Note: the PDK is modified. The flow below ran on ASAP7 with modified .lib files, in which the cells' delays, pin capacitances and power were randomly rescaled. The results are therefore not those of the original ASAP7. The other PDK files (.lef, .gds, wire RC) are unchanged.

==> config.mk <==
export PLATFORM = asap7
export DESIGN_NAME = fetch_pc_bpu_flat
export DESIGN_NICKNAME = d
export VERILOG_FILES = /design/src/rtl/fetch_pc_bpu_pkg.sv /design/src/rtl/fetch_pc_bpu_if.sv /design/src/rtl/fetch_pc_bpu_btb.sv /design/src/rtl/fetch_pc_bpu.sv /design/src/flat_wrapper.sv
export SDC_FILE = /design/constraint.sdc
export NUM_CORES = 1
export LEC_CHECK = 0
export BUFFER_PORTS_ARGS = -buffer_cell BUFx2_ASAP7_75t_R
export CAP_MARGIN = 20
export CORE_ASPECT_RATIO = 0.7
export CORE_MARGIN = 1
export CORE_UTILIZATION = 57
export CORNER = TC
export DETAILED_ROUTE_END_ITERATION = 16
export PLACE_DENSITY_LB_ADDON = 0.05
export SYNTH_ARGS = -nofsm -noshare
export SYNTH_HDL_FRONTEND = slang
export SYNTH_SLANG_ARGS = --single-unit
export TC_NLDM_LIB_FILES = /design/modified/asap7sc7p5t_AO_RVT_TT_nldm_211120.lib /design/modified/asap7sc7p5t_INVBUF_RVT_TT_nldm_220122.lib /design/modified/asap7sc7p5t_OA_RVT_TT_nldm_211120.lib /design/modified/asap7sc7p5t_SIMPLE_RVT_TT_nldm_211120.lib /design/modified/asap7sc7p5t_SEQ_RVT_TT_nldm_220123.lib
==> constraint.sdc <==
# times in ps, capacitances in fF
create_clock -name clk -period 1000 [get_ports clk]
set_clock_uncertainty 20 [all_clocks]
set_input_delay 300 -clock clk [delete_from_list [all_inputs] [get_ports clk]]
set_output_delay 300 -clock clk [all_outputs]
set_load 1 [all_outputs]
==> src/rtl/fetch_pc_bpu_pkg.sv <==
// rtl/fetch_pc_bpu_pkg.sv - shared definitions for the fetch PC generator and branch predictor
// Purpose: reset PC default, sequential instruction length, BTB entry layout,
//          fetch FSM state encoding and the 2-bit saturating counter step.
// Ports:   none (package).
package fetch_pc_bpu_pkg;

  localparam logic [31:0] RESET_PC_DEFAULT = 32'h8000_0000;
  localparam int          INST_LENTH       = 4;

  typedef enum logic {
    INIT = 1'b0,
    RUN  = 1'b1
  } fetch_state_t;

  // Tag is stored at full word-address width (pc[31:2] >> IDX_W, zero-extended)
  // so the struct does not depend on the BTB depth.
  typedef struct packed {
    logic        valid;
    logic [29:0] tag;
    logic [31:0] target;
    logic [1:0]  ctr;
  } btb_entry_t;

  function automatic logic [1:0] ctr_next(input logic [1:0] ctr, input logic taken);
    if (taken) begin
      return (ctr == 2'b11) ? ctr : ctr + 2'b01;
    end
    return (ctr == 2'b00) ? ctr : ctr - 2'b01;
  endfunction

endpackage

==> src/rtl/fetch_pc_bpu_if.sv <==
// rtl/fetch_pc_bpu_if.sv - fetch request and execute resolution bundle
// Purpose: groups the instruction fetch request port and the execute-stage
//          next-PC feedback into one interface.
// Ports:   master = fetch unit (drives if_valid/if_pc/if_pred_*/flush),
//          slave  = pipeline/memory side (drives if_ready and ex_*).
interface fetch_pc_bpu_if;

  logic        if_valid;
  logic        if_ready;
  logic [31:0] if_pc;
  logic        if_pred_taken;
  logic [31:0] if_pred_target;

  logic        ex_valid;
  logic [31:0] ex_pc;
  logic [31:0] ex_dnpc;
  logic        ex_is_br;
  logic        ex_is_br_taken;
  logic [31:0] ex_pred_target;

  logic        flush;

  modport master (
    output if_valid, if_pc, if_pred_taken, if_pred_target, flush,
    input  if_ready, ex_valid, ex_pc, ex_dnpc, ex_is_br, ex_is_br_taken, ex_pred_target
  );

  modport slave (
    input  if_valid, if_pc, if_pred_taken, if_pred_target, flush,
    output if_ready, ex_valid, ex_pc, ex_dnpc, ex_is_br, ex_is_br_taken, ex_pred_target
  );

endinterface

==> src/rtl/fetch_pc_bpu_btb.sv <==
// rtl/fetch_pc_bpu_btb.sv - direct-mapped BTB with 2-bit counters
// Purpose: storage array with a combinational lookup port, one write port that
//          either clears a valid bit (init walk) or applies a branch resolution.
// Ports:   clk; lookup_wpc in / lookup_hit, lookup_ctr, lookup_target out;
//          clear_en, clear_idx in; upd_en, upd_wpc, upd_taken, upd_target in.
module fetch_btb
  import fetch_pc_bpu_pkg::*;
#(
  parameter  int ENTRIES = 16,
  localparam int IDX_W   = $clog2(ENTRIES)
) (
  input  logic             clk,
  input  logic [29:0]      lookup_wpc,
  output logic             lookup_hit,
  output logic [1:0]       lookup_ctr,
  output logic [31:0]      lookup_target,
  input  logic             clear_en,
  input  logic [IDX_W-1:0] clear_idx,
  input  logic             upd_en,
  input  logic [29:0]      upd_wpc,
  input  logic             upd_taken,
  input  logic [31:0]      upd_target
);

  btb_entry_t mem [ENTRIES];

  logic [IDX_W-1:0] lu_idx;
  logic [IDX_W-1:0] up_idx;
  logic [29:0]      lu_tag;
  logic [29:0]      up_tag;
  btb_entry_t       lu_ent;
  btb_entry_t       up_ent;
  logic             up_hit;

  assign lu_idx = lookup_wpc[IDX_W-1:0];
  assign up_idx = upd_wpc[IDX_W-1:0];
  assign lu_tag = lookup_wpc >> IDX_W;
  assign up_tag = upd_wpc >> IDX_W;

  // Reads see the registered contents only: a same-cycle update is not bypassed.
  assign lu_ent = mem[lu_idx];
  assign up_ent = mem[up_idx];

  assign lookup_hit    = lu_ent.valid && (lu_ent.tag == lu_tag);
  assign lookup_ctr    = lu_ent.ctr;
  assign lookup_target = lu_ent.target;
  assign up_hit        = up_ent.valid && (up_ent.tag == up_tag);

  always_ff @(posedge clk) begin
    if (clear_en) begin
      mem[clear_idx].valid <= 1'b0;
    end else if (upd_en) begin
      if (up_hit) begin
        mem[up_idx].ctr <= ctr_next(up_ent.ctr, upd_taken);
        if (upd_taken) begin
          mem[up_idx].target <= upd_target;
        end
      end else if (upd_taken) begin
        // Allocate weakly-taken, evicting whatever aliased here.
        mem[up_idx] <= '{valid: 1'b1, tag: up_tag, target: upd_target, ctr: 2'b10};
      end
    end
  end

endmodule

==> src/rtl/fetch_pc_bpu.sv <==
// rtl/fetch_pc_bpu.sv - fetch PC generator with BTB prediction and mispredict redirect
// Purpose: walks the BTB clear after reset (INIT), then issues fetch PCs,
//          follows the BTB prediction and redirects on any resolved next PC
//          that differs from the prediction recorded at fetch.
// Ports:   clk, rst_n (sync, active low); bus (fetch_pc_bpu_if.master);
//          perf_br_cnt, perf_mispred_cnt only when BPU_PERF_CNT_EN is defined.
module fetch_pc_bpu
  import fetch_pc_bpu_pkg::*;
#(
  parameter logic [31:0] RESET_PC    = RESET_PC_DEFAULT,
  parameter int          BTB_ENTRIES = 16,
  parameter int          INST_LEN    = INST_LENTH
) (
  input  logic           clk,
  input  logic           rst_n,
  fetch_pc_bpu_if.master bus
`ifdef BPU_PERF_CNT_EN
  ,
  output logic [31:0]    perf_br_cnt,
  output logic [31:0]    perf_mispred_cnt
`endif
);

  localparam int IDX_W = $clog2(BTB_ENTRIES);

  fetch_state_t     state_q, state_d;
  logic [IDX_W-1:0] init_idx_q, init_idx_d;
  logic [31:0]      pc_q, pc_d;

  logic             run;
  logic             mispredict;
  logic             if_valid;
  logic             btb_hit;
  logic [1:0]       btb_ctr;
  logic [31:0]      btb_target;
  logic             pred_taken;
  logic [31:0]      pred_target;
  logic             upd_en;

  // Byte offset of a resolving PC plays no part in BTB indexing or tagging.
  logic             unused_ex_pc_lsb;
  assign unused_ex_pc_lsb = ^bus.ex_pc[1:0];

  assign run         = (state_q == RUN);
  assign mispredict  = run && bus.ex_valid && (bus.ex_dnpc != bus.ex_pred_target);
  assign if_valid    = run && !mispredict;
  assign pred_taken  = btb_hit && btb_ctr[1];
  assign pred_target = pred_taken ? btb_target : pc_q + 32'(INST_LEN);
  // rst_n gate keeps a resolution arriving on the reset cycle out of the BTB.
  assign upd_en      = rst_n && run && bus.ex_valid && bus.ex_is_br;

  assign bus.if_valid       = if_valid;
  assign bus.if_pc          = pc_q;
  assign bus.if_pred_taken  = pred_taken;
  assign bus.if_pred_target = pred_target;
  assign bus.flush          = mispredict;

  always_ff @(posedge clk) begin
    if (!rst_n) begin
      state_q    <= INIT;
      init_idx_q <= '0;
      pc_q       <= RESET_PC;
    end else begin
      state_q    <= state_d;
      init_idx_q <= init_idx_d;
      pc_q       <= pc_d;
    end
  end

  always_comb begin
    state_d    = state_q;
    init_idx_d = init_idx_q;
    pc_d       = pc_q;
    case (state_q)
      INIT: begin
        init_idx_d = init_idx_q + IDX_W'(1);
        if (init_idx_q == IDX_W'(BTB_ENTRIES - 1)) begin
          state_d = RUN;
        end
      end
      RUN: begin
        // Redirect wins over the normal advance.
        if (mispredict) begin
          pc_d = bus.ex_dnpc;
        end else if (if_valid && bus.if_ready) begin
          pc_d = pred_target;
        end
      end
      default: state_d = INIT;
    endcase
  end

  fetch_btb #(
    .ENTRIES (BTB_ENTRIES)
  ) u_btb (
    .clk           (clk),
    .lookup_wpc    (pc_q[31:2]),
    .lookup_hit    (btb_hit),
    .lookup_ctr    (btb_ctr),
    .lookup_target (btb_target),
    .clear_en      (!run),
    .clear_idx     (init_idx_q),
    .upd_en        (upd_en),
    .upd_wpc       (bus.ex_pc[31:2]),
    .upd_taken     (bus.ex_is_br_taken),
    .upd_target    (bus.ex_dnpc)
  );

`ifdef BPU_PERF_CNT_EN
  always_ff @(posedge clk) begin
    if (!rst_n) begin
      perf_br_cnt      <= '0;
      perf_mispred_cnt <= '0;
    end else begin
      if (run && bus.ex_valid && bus.ex_is_br) begin
        perf_br_cnt <= perf_br_cnt + 32'd1;
      end
      if (mispredict) begin
        perf_mispred_cnt <= perf_mispred_cnt + 32'd1;
      end
    end
  end
`endif

endmodule

==> src/flat_wrapper.sv <==
// flat-port wrapper written by rule: the top's interface ports become plain ports
module fetch_pc_bpu_flat import fetch_pc_bpu_pkg::*;
#(
  parameter logic [31:0] RESET_PC    = RESET_PC_DEFAULT,
  parameter int          BTB_ENTRIES = 16,
  parameter int          INST_LEN    = INST_LENTH
)
  (clk, rst_n, bus_if_valid, bus_if_pc, bus_if_pred_taken, bus_if_pred_target, bus_flush, bus_if_ready, bus_ex_valid, bus_ex_pc, bus_ex_dnpc, bus_ex_is_br, bus_ex_is_br_taken, bus_ex_pred_target);
  fetch_pc_bpu_if bus_i ();
  input  logic clk;
  input  logic rst_n;
  output wire logic [$bits(bus_i.if_valid)-1:0] bus_if_valid;
  output wire logic [$bits(bus_i.if_pc)-1:0] bus_if_pc;
  output wire logic [$bits(bus_i.if_pred_taken)-1:0] bus_if_pred_taken;
  output wire logic [$bits(bus_i.if_pred_target)-1:0] bus_if_pred_target;
  output wire logic [$bits(bus_i.flush)-1:0] bus_flush;
  input wire logic [$bits(bus_i.if_ready)-1:0] bus_if_ready;
  input wire logic [$bits(bus_i.ex_valid)-1:0] bus_ex_valid;
  input wire logic [$bits(bus_i.ex_pc)-1:0] bus_ex_pc;
  input wire logic [$bits(bus_i.ex_dnpc)-1:0] bus_ex_dnpc;
  input wire logic [$bits(bus_i.ex_is_br)-1:0] bus_ex_is_br;
  input wire logic [$bits(bus_i.ex_is_br_taken)-1:0] bus_ex_is_br_taken;
  input wire logic [$bits(bus_i.ex_pred_target)-1:0] bus_ex_pred_target;
  assign bus_if_valid = bus_i.if_valid;
  assign bus_if_pc = bus_i.if_pc;
  assign bus_if_pred_taken = bus_i.if_pred_taken;
  assign bus_if_pred_target = bus_i.if_pred_target;
  assign bus_flush = bus_i.flush;
  assign bus_i.if_ready = bus_if_ready;
  assign bus_i.ex_valid = bus_ex_valid;
  assign bus_i.ex_pc = bus_ex_pc;
  assign bus_i.ex_dnpc = bus_ex_dnpc;
  assign bus_i.ex_is_br = bus_ex_is_br;
  assign bus_i.ex_is_br_taken = bus_ex_is_br_taken;
  assign bus_i.ex_pred_target = bus_ex_pred_target;
  fetch_pc_bpu #(.RESET_PC(RESET_PC), .BTB_ENTRIES(BTB_ENTRIES), .INST_LEN(INST_LEN)) u_core (.clk(clk), .rst_n(rst_n), .bus(bus_i));
endmodule
==> asap7_excerpts/config.mk <==
# Some lines of asap7/config.mk
# A value set with ?= is a default, which the design's own settings replace.
export DONT_USE_CELLS          = *x1p*_ASAP7* *xp*_ASAP7*
export DONT_USE_CELLS          += SDF* ICG*
export IO_PLACER_H             ?= M4
export IO_PLACER_V             ?= M5
export MIN_ROUTING_LAYER       ?= M2
export MIN_CLK_ROUTING_LAYER   ?= M4
export MAX_ROUTING_LAYER       ?= M7
==> asap7_excerpts/tech.lef <==
# Some lines of asap7/lef/asap7_tech_1x_201209.lef
LAYER M1
  TYPE ROUTING ;
  DIRECTION VERTICAL ;
  PITCH 0.036 ;
  WIDTH 0.018 ;
END M1
LAYER M2
  TYPE ROUTING ;
  DIRECTION HORIZONTAL ;
  WIDTH 0.018 ;
  PITCH 0.045 0.036 ;
END M2
LAYER M3
  TYPE ROUTING ;
  DIRECTION VERTICAL ;
  PITCH 0.036 ;
  WIDTH 0.018 ;
END M3
LAYER M4
  TYPE ROUTING ;
  DIRECTION HORIZONTAL ;
  PITCH 0.048 ;
  WIDTH 0.024 ;
END M4
LAYER M5
  TYPE ROUTING ;
  DIRECTION VERTICAL ;
  PITCH 0.048 ;
  WIDTH 0.024 ;
END M5
LAYER M6
  TYPE ROUTING ;
  DIRECTION HORIZONTAL ;
  PITCH 0.064 ;
  WIDTH 0.032 ;
END M6
LAYER M7
  TYPE ROUTING ;
  DIRECTION VERTICAL ;
  PITCH 0.064 ;
  WIDTH 0.032 ;
  TYPE ROUTING ;
  DIRECTION VERTICAL ;
END M7
# Some lines of asap7/lef/asap7sc7p5t_28_R_1x_220121a.lef
SITE asap7sc7p5t
  CLASS CORE ;
  SIZE 0.054 BY 0.270 ;
END asap7sc7p5t
==> asap7_excerpts/setRC.tcl <==
# Some lines of asap7/setRC.tcl
# kohm/um and fF/um, for estimates until the routed wires are extracted.
set_layer_rc -layer M2 -resistance 4.62311E-02 -capacitance 1.84542E-01
set_layer_rc -layer M3 -resistance 3.63251E-02 -capacitance 1.53955E-01
set_layer_rc -layer M4 -resistance 2.03083E-02 -capacitance 1.89434E-01
set_layer_rc -layer M5 -resistance 1.93005E-02 -capacitance 1.71593E-01
set_layer_rc -layer M6 -resistance 1.18619E-02 -capacitance 1.76146E-01
set_layer_rc -layer M7 -resistance 1.25311E-02 -capacitance 1.47030E-01
set_wire_rc -signal -resistance 3.23151E-02 -capacitance 1.73323E-01
set_wire_rc -clock -resistance 5.13971E-02 -capacitance 1.44549E-01
==> asap7_excerpts/modified/cells.lib <==
/* Modified .lib (not the original ASAP7 values) */
/* Excerpt of the modified library that the flow read. It holds, for a selection of cell families,
   the type with the most instances after synthesis of the first run. It also covers part of the
   worst setup path after layout of the first run. Delay tables are given for some arcs of that
   path, cut to the rows and columns near its slews and loads. The other tables are samples, cut to
   their first index points. All files have the units and conditions of the first. Other cells,
   attributes and tables are omitted. */
/* /design/modified/asap7sc7p5t_AO_RVT_TT_nldm_211120.lib (modified) */
library (asap7sc7p5t_AO_RVT_TT_nldm_211120) {
  delay_model : table_lookup;
  capacitive_load_unit (1,ff);
  leakage_power_unit : "1pW";
  time_unit : "1ps";
  voltage_unit : "1V";
  nom_voltage : 0.7;
  lu_table_template (delay_template_7x7_x1) {
    variable_1 : input_net_transition;
    variable_2 : total_output_net_capacitance;
  }
  cell (AO21x1_ASAP7_75t_R) {
    area : 0.08748;
    leakage_power () {
      value : 230.533;
    }
    pin (Y) {
      direction : output;
      function : "(A1 * A2) + (B)";
      timing () {
        related_pin : "A1";
        timing_sense : positive_unate;
        timing_type : combinational;
        cell_rise (delay_template_7x7_x1) {
          index_1 ("5, 10");
          index_2 ("0.72, 1.44, 2.88");
          values ( \
            "15.3139, 18.3197, 23.7814", \
            "16.3315, 19.3358, 24.7925" \
          );
        }
      }
    }
    pin (A1) {
      direction : input;
      capacitance : 0.572706;
    }
    pin (A2) {
      direction : input;
      capacitance : 0.587121;
    }
    pin (B) {
      direction : input;
      capacitance : 0.587859;
    }
  }
}
/* /design/modified/asap7sc7p5t_INVBUF_RVT_TT_nldm_220122.lib (modified) */
library (asap7sc7p5t_INVBUF_RVT_TT_nldm_211120) {
  lu_table_template (delay_template_7x7_x1) {
    variable_1 : input_net_transition;
    variable_2 : total_output_net_capacitance;
  }
  cell (BUFx2_ASAP7_75t_R) {
    area : 0.0729;
    leakage_power () {
      value : 130.969;
    }
    pin (Y) {
      direction : output;
      function : "A";
      timing () {
        related_pin : "A";
        timing_sense : positive_unate;
        timing_type : combinational;
        cell_fall (delay_template_7x7_x1) {
          index_1 ("5, 10, 20");
          index_2 ("1.44, 2.88");
          values ( \
            "23.6403, 27.5427", \
            "25.7975, 29.7276", \
            "30.5079, 34.3284" \
          );
        }
      }
    }
    pin (A) {
      direction : input;
      capacitance : 0.496879;
    }
  }
  cell (INVx1_ASAP7_75t_R) {
    area : 0.04374;
    leakage_power () {
      value : 76.2266;
    }
    pin (Y) {
      direction : output;
      function : "!A";
    }
    pin (A) {
      direction : input;
      capacitance : 0.619928;
    }
  }
  cell (INVx4_ASAP7_75t_R) {
    area : 0.08748;
    pin (Y) {
      direction : output;
      function : "!A";
      timing () {
        related_pin : "A";
        timing_sense : negative_unate;
        timing_type : combinational;
        cell_fall (delay_template_7x7_x1) {
          index_1 ("20, 40, 80");
          index_2 ("11.52, 23.04, 46.08");
          values ( \
            "22.4521, 34.0876, 57.1936", \
            "30.0013, 43.0378, 65.8856", \
            "40.2757, 57.688, 83.7535" \
          );
        }
      }
    }
    pin (A) {
      direction : input;
      capacitance : 2.33645;
    }
  }
}
/* /design/modified/asap7sc7p5t_OA_RVT_TT_nldm_211120.lib (modified) */
library (asap7sc7p5t_OA_RVT_TT_nldm_211120) {
  lu_table_template (delay_template_7x7_x1) {
    variable_1 : input_net_transition;
    variable_2 : total_output_net_capacitance;
  }
  power_lut_template (power_template_7x7_x1) {
    variable_1 : input_transition_time;
    variable_2 : total_output_net_capacitance;
  }
  cell (OAI21x1_ASAP7_75t_R) {
    area : 0.11664;
    leakage_power () {
      value : 145.688;
    }
    pin (Y) {
      direction : output;
      function : "(!A1 * !A2) + (!B)";
      timing () {
        related_pin : "A2";
        timing_sense : negative_unate;
        timing_type : combinational;
        cell_rise (delay_template_7x7_x1) {
          index_1 ("20, 40");
          index_2 ("0.72, 1.44, 2.88, 5.76");
          values ( \
            "11.4682, 13.939, 18.5134, 27.5807", \
            "14.3944, 17.3436, 22.6057, 31.9098" \
          );
        }
      }
      internal_power () {
        related_pin : "B";
        when : "(!A1 * A2)";
        rise_power (power_template_7x7_x1) {
          index_1 ("5, 10, 20");
          index_2 ("0.72, 1.44, 2.88");
          values ( \
            "0.21421, 0.216511, 0.220208", \
            "0.207971, 0.212137, 0.213652", \
            "0.205259, 0.206477, 0.211281" \
          );
        }
      }
    }
    pin (A1) {
      direction : input;
      capacitance : 0.978912;
    }
    pin (A2) {
      direction : input;
      capacitance : 0.838197;
    }
    pin (B) {
      direction : input;
      capacitance : 1.10061;
    }
  }
}
/* /design/modified/asap7sc7p5t_SIMPLE_RVT_TT_nldm_211120.lib (modified) */
library (asap7sc7p5t_SIMPLE_RVT_TT_nldm_211120) {
  lu_table_template (delay_template_7x7_x1) {
    variable_1 : input_net_transition;
    variable_2 : total_output_net_capacitance;
  }
  power_lut_template (power_template_7x7_x1) {
    variable_1 : input_transition_time;
    variable_2 : total_output_net_capacitance;
  }
  cell (AND2x2_ASAP7_75t_R) {
    area : 0.08748;
    leakage_power () {
      value : 185.735;
    }
    pin (Y) {
      direction : output;
      function : "(A * B)";
    }
    pin (A) {
      direction : input;
      capacitance : 0.526825;
    }
    pin (B) {
      direction : input;
      capacitance : 0.573691;
    }
  }
  cell (AND5x1_ASAP7_75t_R) {
    area : 0.11664;
    pin (Y) {
      direction : output;
      function : "(A * B * C * D * E)";
      timing () {
        related_pin : "E";
        timing_sense : positive_unate;
        timing_type : combinational;
        cell_rise (delay_template_7x7_x1) {
          index_1 ("10, 20");
          index_2 ("5.76, 11.52");
          values ( \
            "48.0612, 66.4245", \
            "49.3026, 67.6598" \
          );
        }
      }
    }
    pin (A) {
      direction : input;
      capacitance : 0.561845;
    }
    pin (B) {
      direction : input;
      capacitance : 0.509752;
    }
    pin (C) {
      direction : input;
      capacitance : 0.50874;
    }
    pin (D) {
      direction : input;
      capacitance : 0.510309;
    }
    pin (E) {
      direction : input;
      capacitance : 0.550476;
    }
  }
  cell (MAJx2_ASAP7_75t_R) {
    area : 0.13122;
    leakage_power () {
      value : 273.331;
    }
    pin (Y) {
      direction : output;
      function : "(A * B) + (A * C) + (B * C)";
      timing () {
        related_pin : "A";
        timing_sense : positive_unate;
        timing_type : combinational;
        cell_rise (delay_template_7x7_x1) {
          index_1 ("5, 10, 20");
          index_2 ("1.44, 2.88, 5.76");
          values ( \
            "15.9187, 18.7435, 23.5397", \
            "17.0024, 19.8215, 24.6174", \
            "19.3785, 22.1866, 26.982" \
          );
        }
      }
    }
    pin (A) {
      direction : input;
      capacitance : 0.615547;
    }
    pin (B) {
      direction : input;
      capacitance : 1.16154;
    }
    pin (C) {
      direction : input;
      capacitance : 0.98778;
    }
  }
  cell (NAND2x1_ASAP7_75t_R) {
    area : 0.08748;
    leakage_power () {
      value : 104.008;
    }
    pin (Y) {
      direction : output;
      function : "(!A) + (!B)";
      timing () {
        related_pin : "A";
        timing_sense : negative_unate;
        timing_type : combinational;
        cell_rise (delay_template_7x7_x1) {
          index_1 ("5, 10");
          index_2 ("0.72, 1.44, 2.88");
          values ( \
            "9.44316, 12.1406, 17.4017", \
            "11.0042, 13.7901, 19.0337" \
          );
        }
      }
    }
    pin (A) {
      direction : input;
      capacitance : 1.00999;
    }
    pin (B) {
      direction : input;
      capacitance : 1.01014;
    }
  }
  cell (NOR2x1_ASAP7_75t_R) {
    area : 0.08748;
    leakage_power () {
      value : 118.991;
    }
    pin (Y) {
      direction : output;
      function : "(!A * !B)";
      timing () {
        related_pin : "A";
        timing_sense : negative_unate;
        timing_type : combinational;
        cell_rise (delay_template_7x7_x1) {
          index_1 ("5, 10, 20");
          index_2 ("0.72, 1.44, 2.88");
          values ( \
            "10.0658, 13.1087, 19.1032", \
            "11.6966, 14.7635, 20.7891", \
            "14.2857, 17.6984, 23.7564" \
          );
        }
      }
    }
    pin (A) {
      direction : input;
      capacitance : 0.86117;
    }
    pin (B) {
      direction : input;
      capacitance : 0.874775;
    }
  }
  cell (OR3x1_ASAP7_75t_R) {
    area : 0.08748;
    leakage_power () {
      value : 96.8108;
    }
    pin (Y) {
      direction : output;
      function : "(A) + (B) + (C)";
      timing () {
        related_pin : "B";
        timing_sense : positive_unate;
        timing_type : combinational;
        cell_fall (delay_template_7x7_x1) {
          index_1 ("5, 10, 20");
          index_2 ("1.44, 2.88");
          values ( \
            "31.9601, 38.0554", \
            "33.1209, 39.2368", \
            "35.5898, 41.7022" \
          );
        }
      }
      internal_power () {
        related_pin : "C";
        rise_power (power_template_7x7_x1) {
          index_1 ("5, 10");
          index_2 ("0.72, 1.44");
          values ( \
            "0.0724488, 0.07548", \
            "0.0697776, 0.0727525" \
          );
        }
      }
    }
    pin (A) {
      direction : input;
      capacitance : 0.585594;
    }
    pin (B) {
      direction : input;
      capacitance : 0.547531;
    }
    pin (C) {
      direction : input;
      capacitance : 0.547815;
    }
  }
  cell (XNOR2x2_ASAP7_75t_R) {
    area : 0.16038;
    leakage_power () {
      value : 354.805;
    }
    pin (Y) {
      direction : output;
      function : "(A * B) + (!A * !B)";
      timing () {
        related_pin : "A";
        timing_sense : positive_unate;
        timing_type : combinational;
        when : "B";
        cell_rise (delay_template_7x7_x1) {
          index_1 ("5, 10");
          index_2 ("1.44, 2.88, 5.76");
          values ( \
            "14.9705, 17.4971, 21.8358", \
            "15.7599, 18.286, 22.6257" \
          );
        }
      }
    }
    pin (A) {
      direction : input;
      capacitance : 0.807304;
    }
    pin (B) {
      direction : input;
      capacitance : 0.780489;
    }
  }
}
/* /design/modified/asap7sc7p5t_SEQ_RVT_TT_nldm_220123.lib (modified) */
library (asap7sc7p5t_SEQ_RVT_TT_nldm_220123) {
  lu_table_template (delay_template_7x7) {
    variable_1 : input_net_transition;
    variable_2 : total_output_net_capacitance;
  }
  power_lut_template (passive_power_template_7x1) {
    variable_1 : input_transition_time;
  }
  cell (DFFHQNx1_ASAP7_75t_R) {
    area : 0.2916;
    leakage_power () {
      value : 268.792;
    }
    pin (QN) {
      direction : output;
      function : "IQN";
    }
    pin (CLK) {
      direction : input;
      capacitance : 0.465241;
      internal_power () {
        when : "(!D * !QN)";
        fall_power (passive_power_template_7x1) {
          index_1 ("5, 10, 20");
          values ( \
            "0.499238, 0.496252, 0.49112" \
          );
        }
      }
    }
    pin (D) {
      direction : input;
      capacitance : 0.547646;
    }
    ff (IQN,IQNN) {
      clocked_on : "CLK";
      next_state : "!D";
    }
  }
  cell (DFFHQNx3_ASAP7_75t_R) {
    area : 0.32076;
    pin (QN) {
      direction : output;
      function : "IQN";
      timing () {
        related_pin : "CLK";
        timing_sense : non_unate;
        timing_type : rising_edge;
        cell_rise (delay_template_7x7) {
          index_1 ("20, 40, 80");
          index_2 ("23.04, 46.08, 92.16");
          values ( \
            "72.033, 93.8951, 135.252", \
            "75.6785, 97.5406, 138.898", \
            "80.7652, 102.627, 143.983" \
          );
        }
      }
    }
    pin (CLK) {
      direction : input;
      capacitance : 0.465757;
    }
    pin (D) {
      direction : input;
      capacitance : 0.547506;
    }
    ff (IQN,IQNN) {
      clocked_on : "CLK";
      next_state : "!D";
    }
  }
}
(results with the modified .lib)
# The excerpt's cells in the synthesized netlist of the first run
# lib_cell count area_um2
set synth_cells_by_type {}
lappend synth_cells_by_type {OR3x1 1079 94.391}
lappend synth_cells_by_type {DFFHQNx1 1017 296.557}
lappend synth_cells_by_type {INVx1 759 33.199}
lappend synth_cells_by_type {BUFx2 716 52.196}
lappend synth_cells_by_type {NAND2x1 605 52.925}
lappend synth_cells_by_type {OAI21x1 598 69.751}
lappend synth_cells_by_type {AO21x1 355 31.055}
lappend synth_cells_by_type {AND2x2 145 12.685}
lappend synth_cells_by_type {NOR2x1 115 10.060}
lappend synth_cells_by_type {XNOR2x2 45 7.217}
lappend synth_cells_by_type {AND5x1 13 1.516}
lappend synth_cells_by_type {MAJx2 1 0.131}
lappend synth_cells_by_type {{types not in the excerpt (27)} 1559 170.878}
lappend synth_cells_by_type {total 7007 832.562}

# Slew, load and delay along the final worst setup path of the first run
# Extracted parasitics: loads include the wires, and delays are computed at the effective capacitance, not at the whole load.
dict set report layout_path_start {
  kind {flip-flop to output port}
  launch_clock_arrival_ps 127.1
}
# lib_cell arc edges input_wire_delay_ps input_slew_ps fanout load_fF arc_delay_ps t_out_ps
set layout_arcs {}
lappend layout_arcs {DFFHQNx3 {CLK -> QN} {rise -> rise} 0.0 21.2 12 28.30 74.3 201.5}
lappend layout_arcs {INVx13 {A -> Y} {rise -> fall} 4.0 74.6 79 70.21 41.6 247.1}
lappend layout_arcs {OA211x2 {B -> Y} {fall -> fall} 39.6 144.7 1 0.62 61.7 348.4}
lappend layout_arcs {OR3x1 {B -> Y} {fall -> fall} 0.0 13.7 1 1.88 35.7 384.2}
lappend layout_arcs {AND3x1 {B -> Y} {fall -> fall} 0.4 22.4 2 3.76 23.6 408.2}
lappend layout_arcs {OAI21x1 {A2 -> Y} {fall -> rise} 1.0 25.5 1 1.46 14.9 424.1}
lappend layout_arcs {AND5x1 {A -> Y} {rise -> rise} 0.3 18.3 1 0.65 29.0 453.4}
lappend layout_arcs {AND5x1 {E -> Y} {rise -> rise} 0.0 12.4 1 1.14 33.6 487.1}
lappend layout_arcs {AND4x1 {A -> Y} {rise -> rise} 0.1 15.4 2 4.37 35.6 522.9}
lappend layout_arcs {INVx4 {A -> Y} {rise -> fall} 1.2 37.4 29 28.80 41.7 565.7}
lappend layout_arcs {OR3x1 {A -> Y} {fall -> fall} 13.2 84.0 2 2.90 55.1 634.1}
lappend layout_arcs {AND2x2 {A -> Y} {fall -> fall} 0.8 29.7 1 0.67 21.0 655.9}
lappend layout_arcs {BUFx2 {A -> Y} {fall -> fall} 0.1 6.2 1 1.14 23.3 679.3}
dict set report layout_path_end {
  arrival_ps 679.4
  t_required_ps 680.0
  slack_ps 0.6
}

(results with the modified .lib)
==> impl_metrics.json, run 1 <==
{
  "status": "finished, final reports clean",
  "cts_buffers": 56,
  "grt_setup_unrepaired": "true",
  "cts_tree": "done",
  "die-area_sq_um": 1620,
  "gr-total-overflow": 0,
  "cts_root_buf": "BUFx16f",
  "io-pin-count": 169,
  "layout-drive-gt1-share": 0.294,
  "synth_top_area_share": 0.356,
  "cp_top_family": "simple AND/OR/NAND/NOR gates",
  "slowest_stage": "DFFHQNx3",
  "period_share": 0.999,
  "p_seq_frac": 0.500,
  "hold_path_class": "flip-flop to flip-flop",
  "synth.cells.most_frequent": "1079 x OR3x1, 1017 x DFFHQNx1, 759 x INVx1",
  "place_area_sq_um": 834,
  "synth_area_sq_um": 833,
  "worst-path-max-fanout": 79,
  "ys_top_cells_by_area": "DFFHQNx1 36%, OR3x1 11%, OAI21x1 8.4%",
  "drt-initial-drc-count": 1742,
  "holdBufCountCts": 0,
  "dr_total_vias": 67100,
  "avgRoutedWirePerCell_um": 3.54,
  "port_buffers": 166,
  "diodes": 0,
  "grt_pass1_vias": 54500,
  "startpoint_type": "flip-flop",
  "start_util": 0.573,
  "stdcell_area_sq_um": 866,
  "clock_path_buffers": 3,
  "syn2layout_area_growth_pct": 4.05,
  "fin_nets": 6922,
  "grt_pass1_wl_mm": 35.4,
  "nFillCells": 7788,
  "arrival_ps": 679,
  "setup_viol": 0,
  "ys.flop_type": "DFFHQNx1",
  "path_class": "flip-flop to output port",
  "cp.required_ps": 680,
  "ys_types": 39,
  "globalplace.congestion": 0.606,
  "synth_cells": 7007,
  "yosysSeqAreaShare": 0.356,
  "cts.clk_slew.worst_paths_ps": 21,
  "powerDensity_nw_per_um2": 2420,
  "vdd_drop_max_uv": 1750,
  "syn_avg_cell_area_sq_um": 0.119,
  "h-tree-depth": 2,
  "yosys_register_bits": 1017,
  "wirelength_mm": 25.3,
  "critPathBufInv": 3,
  "tightest_slew_ps": 268,
  "die_h_um": 34.0,
  "slew_violations": 0,
  "yosys_warnings": 1,
  "critPathCaptureType": "output port",
  "synthArstFlopShare": 0,
  "die_w_um": 47.7,
  "switching_power_w": 0.000521,
  "slew-limit-headroom": 0.164,
  "grt_start_max_net_pins": 96,
  "total_power_w": 0.00209,
  "core_sq_um": 1450,
  "seq_area_sq_um": 297,
  "path_cells": "INVx13 > OA211x2 > OR3x1 > AND3x1 > OAI21x1 > AND5x1 > AND5x1 > AND4x1 > INVx4 > OR3x1 > AND2x2 > BUFx2",
  "clk_latency_ps": 129,
  "postRouteAntennaNets": 0,
  "total_leakage_power_nw": 1110,
  "syn-num-nets": 7109,
  "post-route-util": 0.596,
  "yosys.cell_count.top_type": "OR3x1",
  "clock-sinks": 1017,
  "multi_input_area_sq_um": 450,
  "grt_usage": 0.180,
  "maxCapViolCount": 0,
  "vias_per_cell": 9.38,
  "p_int_w": 0.00157,
  "hold_violations": 0,
  "fmax_ghz": 1.00,
  "synth_top_cell_by_area": "DFFHQNx1",
  "combPwrFrac": 0.054,
  "placementRows": 118,
  "place_hpwl_mm": 16.3,
  "clkPwrFrac": 0.446,
  "drtPass1Iterations": 6,
  "min_period_ps": 999,
  "sw_frac_of_total": 0.249,
  "drc_errors": 0,
  "slowest_delay_ps": 74
}
final cells by class:
| class | instances | share of cell area |
|---|---|---|
| clock buffers | 80 | 0.0306 |
| clock inverters | 22 | 0.00259 |
| inverters | 759 | 0.0388 |
| multi-input cells | 4508 | 0.519 |
| flip-flops and latches | 1017 | 0.342 |
| well taps | 296 | 0.00996 |
| repair buffers | 478 | 0.0560 |
cells in the final DEF, fill, tap and decap left out, drive strengths merged, types with 44 or more instances in the layout:
cell	instances
AND3	129
INV	778
OAI21	598
BUF	558
OA211	585
AO21	355
NAND2	605
NOR2	115
XNOR2	46
OR3	1079
DFFHQN	1017
OR2	44
AND2	145
OA21	576
power groups by stage:
stage	registers, W	logic [W]	clock network [W]
5_1_grt	0.00105	0.000116	0.000965
6_report	0.00105	0.000114	0.000933
3_5_place_dp	0.00109	0.000111	0
2_1_floorplan	0.00109	0.0000779	0
4_1_cts	0.00105	0.000111	0.000930
3_3_place_gp	0.00109	0.000110	0
worst reg2reg max path, stage delays in order (launching register included):
cell	delay (ps)
DFFHQNx3	74
INVx13	46
OA211x2	101
OR3x1	36
AND3x1	24
OAI21x1	16
AND5x1	29
AND5x1	34
AND4x1	36
BUFx10	55
NOR2x1	36
AO32x1	35
OR2x2	26
AO32x1	28
layer usage:
layer,wire [um],GRT usage,part of all wire,vias up
M5,511,0.0238,0.020,8
M2,9170,0.458,0.36,37000
M4,4350,0.0604,0.17,428
M7,0,0,0,-
M6,6,0,0.00024,0
M3,11300,0.339,0.45,6175
M1,-,-,-,23600
final timing paths:
check / from / endpoint / slack (ps) / cells after the start
worst min-delay path: u_core.u_btb.mem[0][36] / u_core.u_btb.mem[0][36] / 14 / 1
worst min register to register: u_core.u_btb.mem[0][36] / u_core.u_btb.mem[0][36] / 14 / 1
worst max register to register: flip-flop / u_core.bus.if_pc[25] / 396 / 13
worst max-delay path: flip-flop / bus_if_pred_target[0] / 0.6 / 12
metrics by stage:
step | TNS, ps | worst slack [ps] | cells | hold slack (ps)
6_report | 0 | 0.619 | 7160 | 14.2
5_1_grt | -5.76 | -3.13 | 7160 | 15.1
4_1_cts | -26.5 | -5.66 | 7152 | 14.4
3_5_place_dp | 0 | 24.4 | 7041 | 14.3
3_3_place_gp | 0 | 17.8 | 7041 | 14.1
2_1_floorplan | 0 | 5.01 | 7007 | 13.4
flip-flops by register name, indices dropped and copies added, names as in the netlist, named ones only:
register and cells:
u_core.bus.if_pc 32, u_core.init_idx_q 4, u_core.run 1, u_core.u_btb.mem 976
cell families after synthesis:
group,Yosys count,synth area share
AOI/OAI and AO/OA,2247,0.295
and+or+nand+nor,2200,0.233
buffers and inverters,1482,0.103
DFF,1017,0.356
xor gates and xnor gates,60,0.0116
adders and majority gates,1,0.000158
timing repair:
action,CTS,global route
endpoints found under the setup margin,33,32
setup buffers,9,7
resized for setup,20,30
cloned,0,1
pin swaps,8,1
Power figures use the tool's default switching activity.
==> inputs of run 2 (changes only) <==
--- a/config.mk
+++ b/config.mk
@@ -5,13 +5,14 @@
 export SDC_FILE = /design/constraint.sdc
 export NUM_CORES = 1
 export LEC_CHECK = 0
-export BUFFER_PORTS_ARGS = -buffer_cell BUFx2_ASAP7_75t_R
-export CAP_MARGIN = 20
+export BUFFER_PORTS_ARGS = -buffer_cell BUFx4_ASAP7_75t_R
+export CAP_MARGIN = 30
 export CORE_ASPECT_RATIO = 0.7
 export CORE_MARGIN = 1
 export CORE_UTILIZATION = 57
 export CORNER = TC
 export DETAILED_ROUTE_END_ITERATION = 16
+export GPL_TIMING_DRIVEN = 0
 export PLACE_DENSITY_LB_ADDON = 0.05
 export SYNTH_ARGS = -nofsm -noshare
 export SYNTH_HDL_FRONTEND = slang
(results with the modified .lib)
==> impl_metrics.json, run 2 (same netlist as run 1, synthesis figures left out) <==
{
  "io-pin-count": 169,
  "critPathCaptureType": "flip-flop",
  "min_period_ps": 1047,
  "clock-sinks": 1017,
  "wirelength_mm": 36.9,
  "fin_nets": 7301,
  "drt-initial-drc-count": 2471,
  "avgRoutedWirePerCell_um": 4.90,
  "largest_reg_flops": 976,
  "globalplace.congestion": 0.797,
  "setup_viol": 634,
  "postRouteAntennaNets": 0,
  "grt_pass1_vias": 59800,
  "diodes": 0,
  "port_buffers": 130,
  "most-common-layout-cells": "1079 x OR3x1, 1015 x DFFHQNx1, 757 x INVx1",
  "arrival_ps": 1139,
  "cts_root_buf": "BUFx16f",
  "startpoint_type": "input pin",
  "hold_violations": 0,
  "status": "finished with violations",
  "place_hpwl_mm": 27.8,
  "cp.required_ps": 1092,
  "maxCapViolCount": 0,
  "cts_buffers": 55,
  "vias_per_cell": 10.3,
  "die_w_um": 47.7,
  "start_util": 0.573,
  "clk_latency_ps": 132,
  "gr-total-overflow": 0,
  "slew-limit-headroom": 0.449,
  "syn2layout_area_growth_pct": 6.86,
  "powerDensity_nw_per_um2": 2400,
  "seq_area_sq_um": 297,
  "final_common_cell": "OR3x1",
  "top_register": "u_core.u_btb.mem",
  "drtPass1Iterations": 5,
  "drc_errors": 0,
  "holdBufCountCts": 0,
  "total_leakage_power_nw": 1140,
  "violations": "setup timing",
  "slew_violations": 0,
  "die-area_sq_um": 1620,
  "total_power_w": 0.00214,
  "placementRows": 118,
  "vdd_drop_max_uv": 1650,
  "grt_pass1_wl_mm": 47.4,
  "min_path_cells": 1,
  "h-tree-depth": 2,
  "multi_input_area_sq_um": 451,
  "dr_total_vias": 78000,
  "core_sq_um": 1450,
  "setup_ws_ps": -47.0,
  "grt_start_max_net_pins": 29,
  "hold_path_class": "flip-flop to flip-flop",
  "path_class": "input pin to flip-flop",
  "clock_path_buffers": 3,
  "rr_worst_depth": 14,
  "cts_tree": "done",
  "layout-drive-gt1-share": 0.331,
  "cts.clk_slew.worst_paths_ps": 21,
  "die_h_um": 34.0,
  "grt_setup_unrepaired": "true",
  "grt_usage": 0.260,
  "nFillCells": 8069,
  "period_share": 1.05,
  "worst-path-max-fanout": 10,
  "tightest_slew_ps": 176,
  "setup_tns_ps": -16623,
  "fmax_ghz": 0.955
}
run 2: changes by cell type in the layout (fill, tap and decap cells not counted), sizes merged:
cell,change
INV,+2
BUF,+375
run 2: routing by layer:
layer | vias to the layer above | routed length (um) | part of all wire | global-route usage
M7 | - | 5 | 0.00014 | 0
M6 | 8 | 552 | 0.015 | 0.00676
M5 | 426 | 1460 | 0.039 | 0.0541
M4 | 1750 | 10600 | 0.29 | 0.270
M3 | 11000 | 13300 | 0.36 | 0.398
M2 | 40500 | 11000 | 0.30 | 0.582
M1 | 24300 | - | - | -
run 2: worst max-delay path: stages:
cell and delay (ps):
BUFx2 34, INVx1 56, AND2x2 33, BUFx2 58
BUFx2 79, AO33x2 57, OA21x2 24, OAI21x1 11
AND4x1 29, AND4x1 44, AND4x1 49, BUFx2 58
OR2x2 38, BUFx3 46, NOR2x1 71, BUFx2 95
OAI21x1 20
run 2: worst paths after layout:
path,startpoint,endpoint,slack [ps]
max,bus_ex_pc[3],u_core.u_btb.mem[2][40],-47
min,u_core.u_btb.mem[11][55],u_core.u_btb.mem[11][55],14
max reg2reg,u_core.u_btb.mem[3][43],u_core.u_btb.mem[0][45],308
min reg2reg,u_core.u_btb.mem[11][55],u_core.u_btb.mem[11][55],14
run 2: area by class of cell:
class                   count  area share
flip-flops and latches   1017       0.333
well taps                 296     0.00970
multi-input cells        4508       0.506
clock inverters            24     0.00316
plain buffers             713      0.0637
repair buffers            145      0.0170
clock buffers              75      0.0293
inverters                 759      0.0373
run 2: what timing repair did:
action                     in CTS  in global routing
hold endpoints to repair        0                  0
setup endpoints to repair      55                134
resized for setup             166                 61
gates cloned                    1                  0
pin swaps                       7                  1
setup buffers                  11                  3
run 2: metrics by stage:
step / cells / util / area, sq um / hold WS (ps) / worst slack (ps)
finish: 7537 / 0.612 / 890 / 14.1 / -47.0
global route: 7537 / 0.612 / 890 / 14.8 / -1.14
CTS: 7537 / 0.611 / 888 / 14.3 / 0.505
detailed placement: 7433 / 0.588 / 854 / 14.3 / -164
global placement: 7433 / 0.588 / 854 / 14.1 / -160
floorplan: 7007 / - / 833 / 13.4 / 5.01
run 2: report_power, final:
part	switching, W	internal (W)
combinational	0.000102	0.0000345
sequential	0.00000314	0.00104
clock	0.000461	0.000491
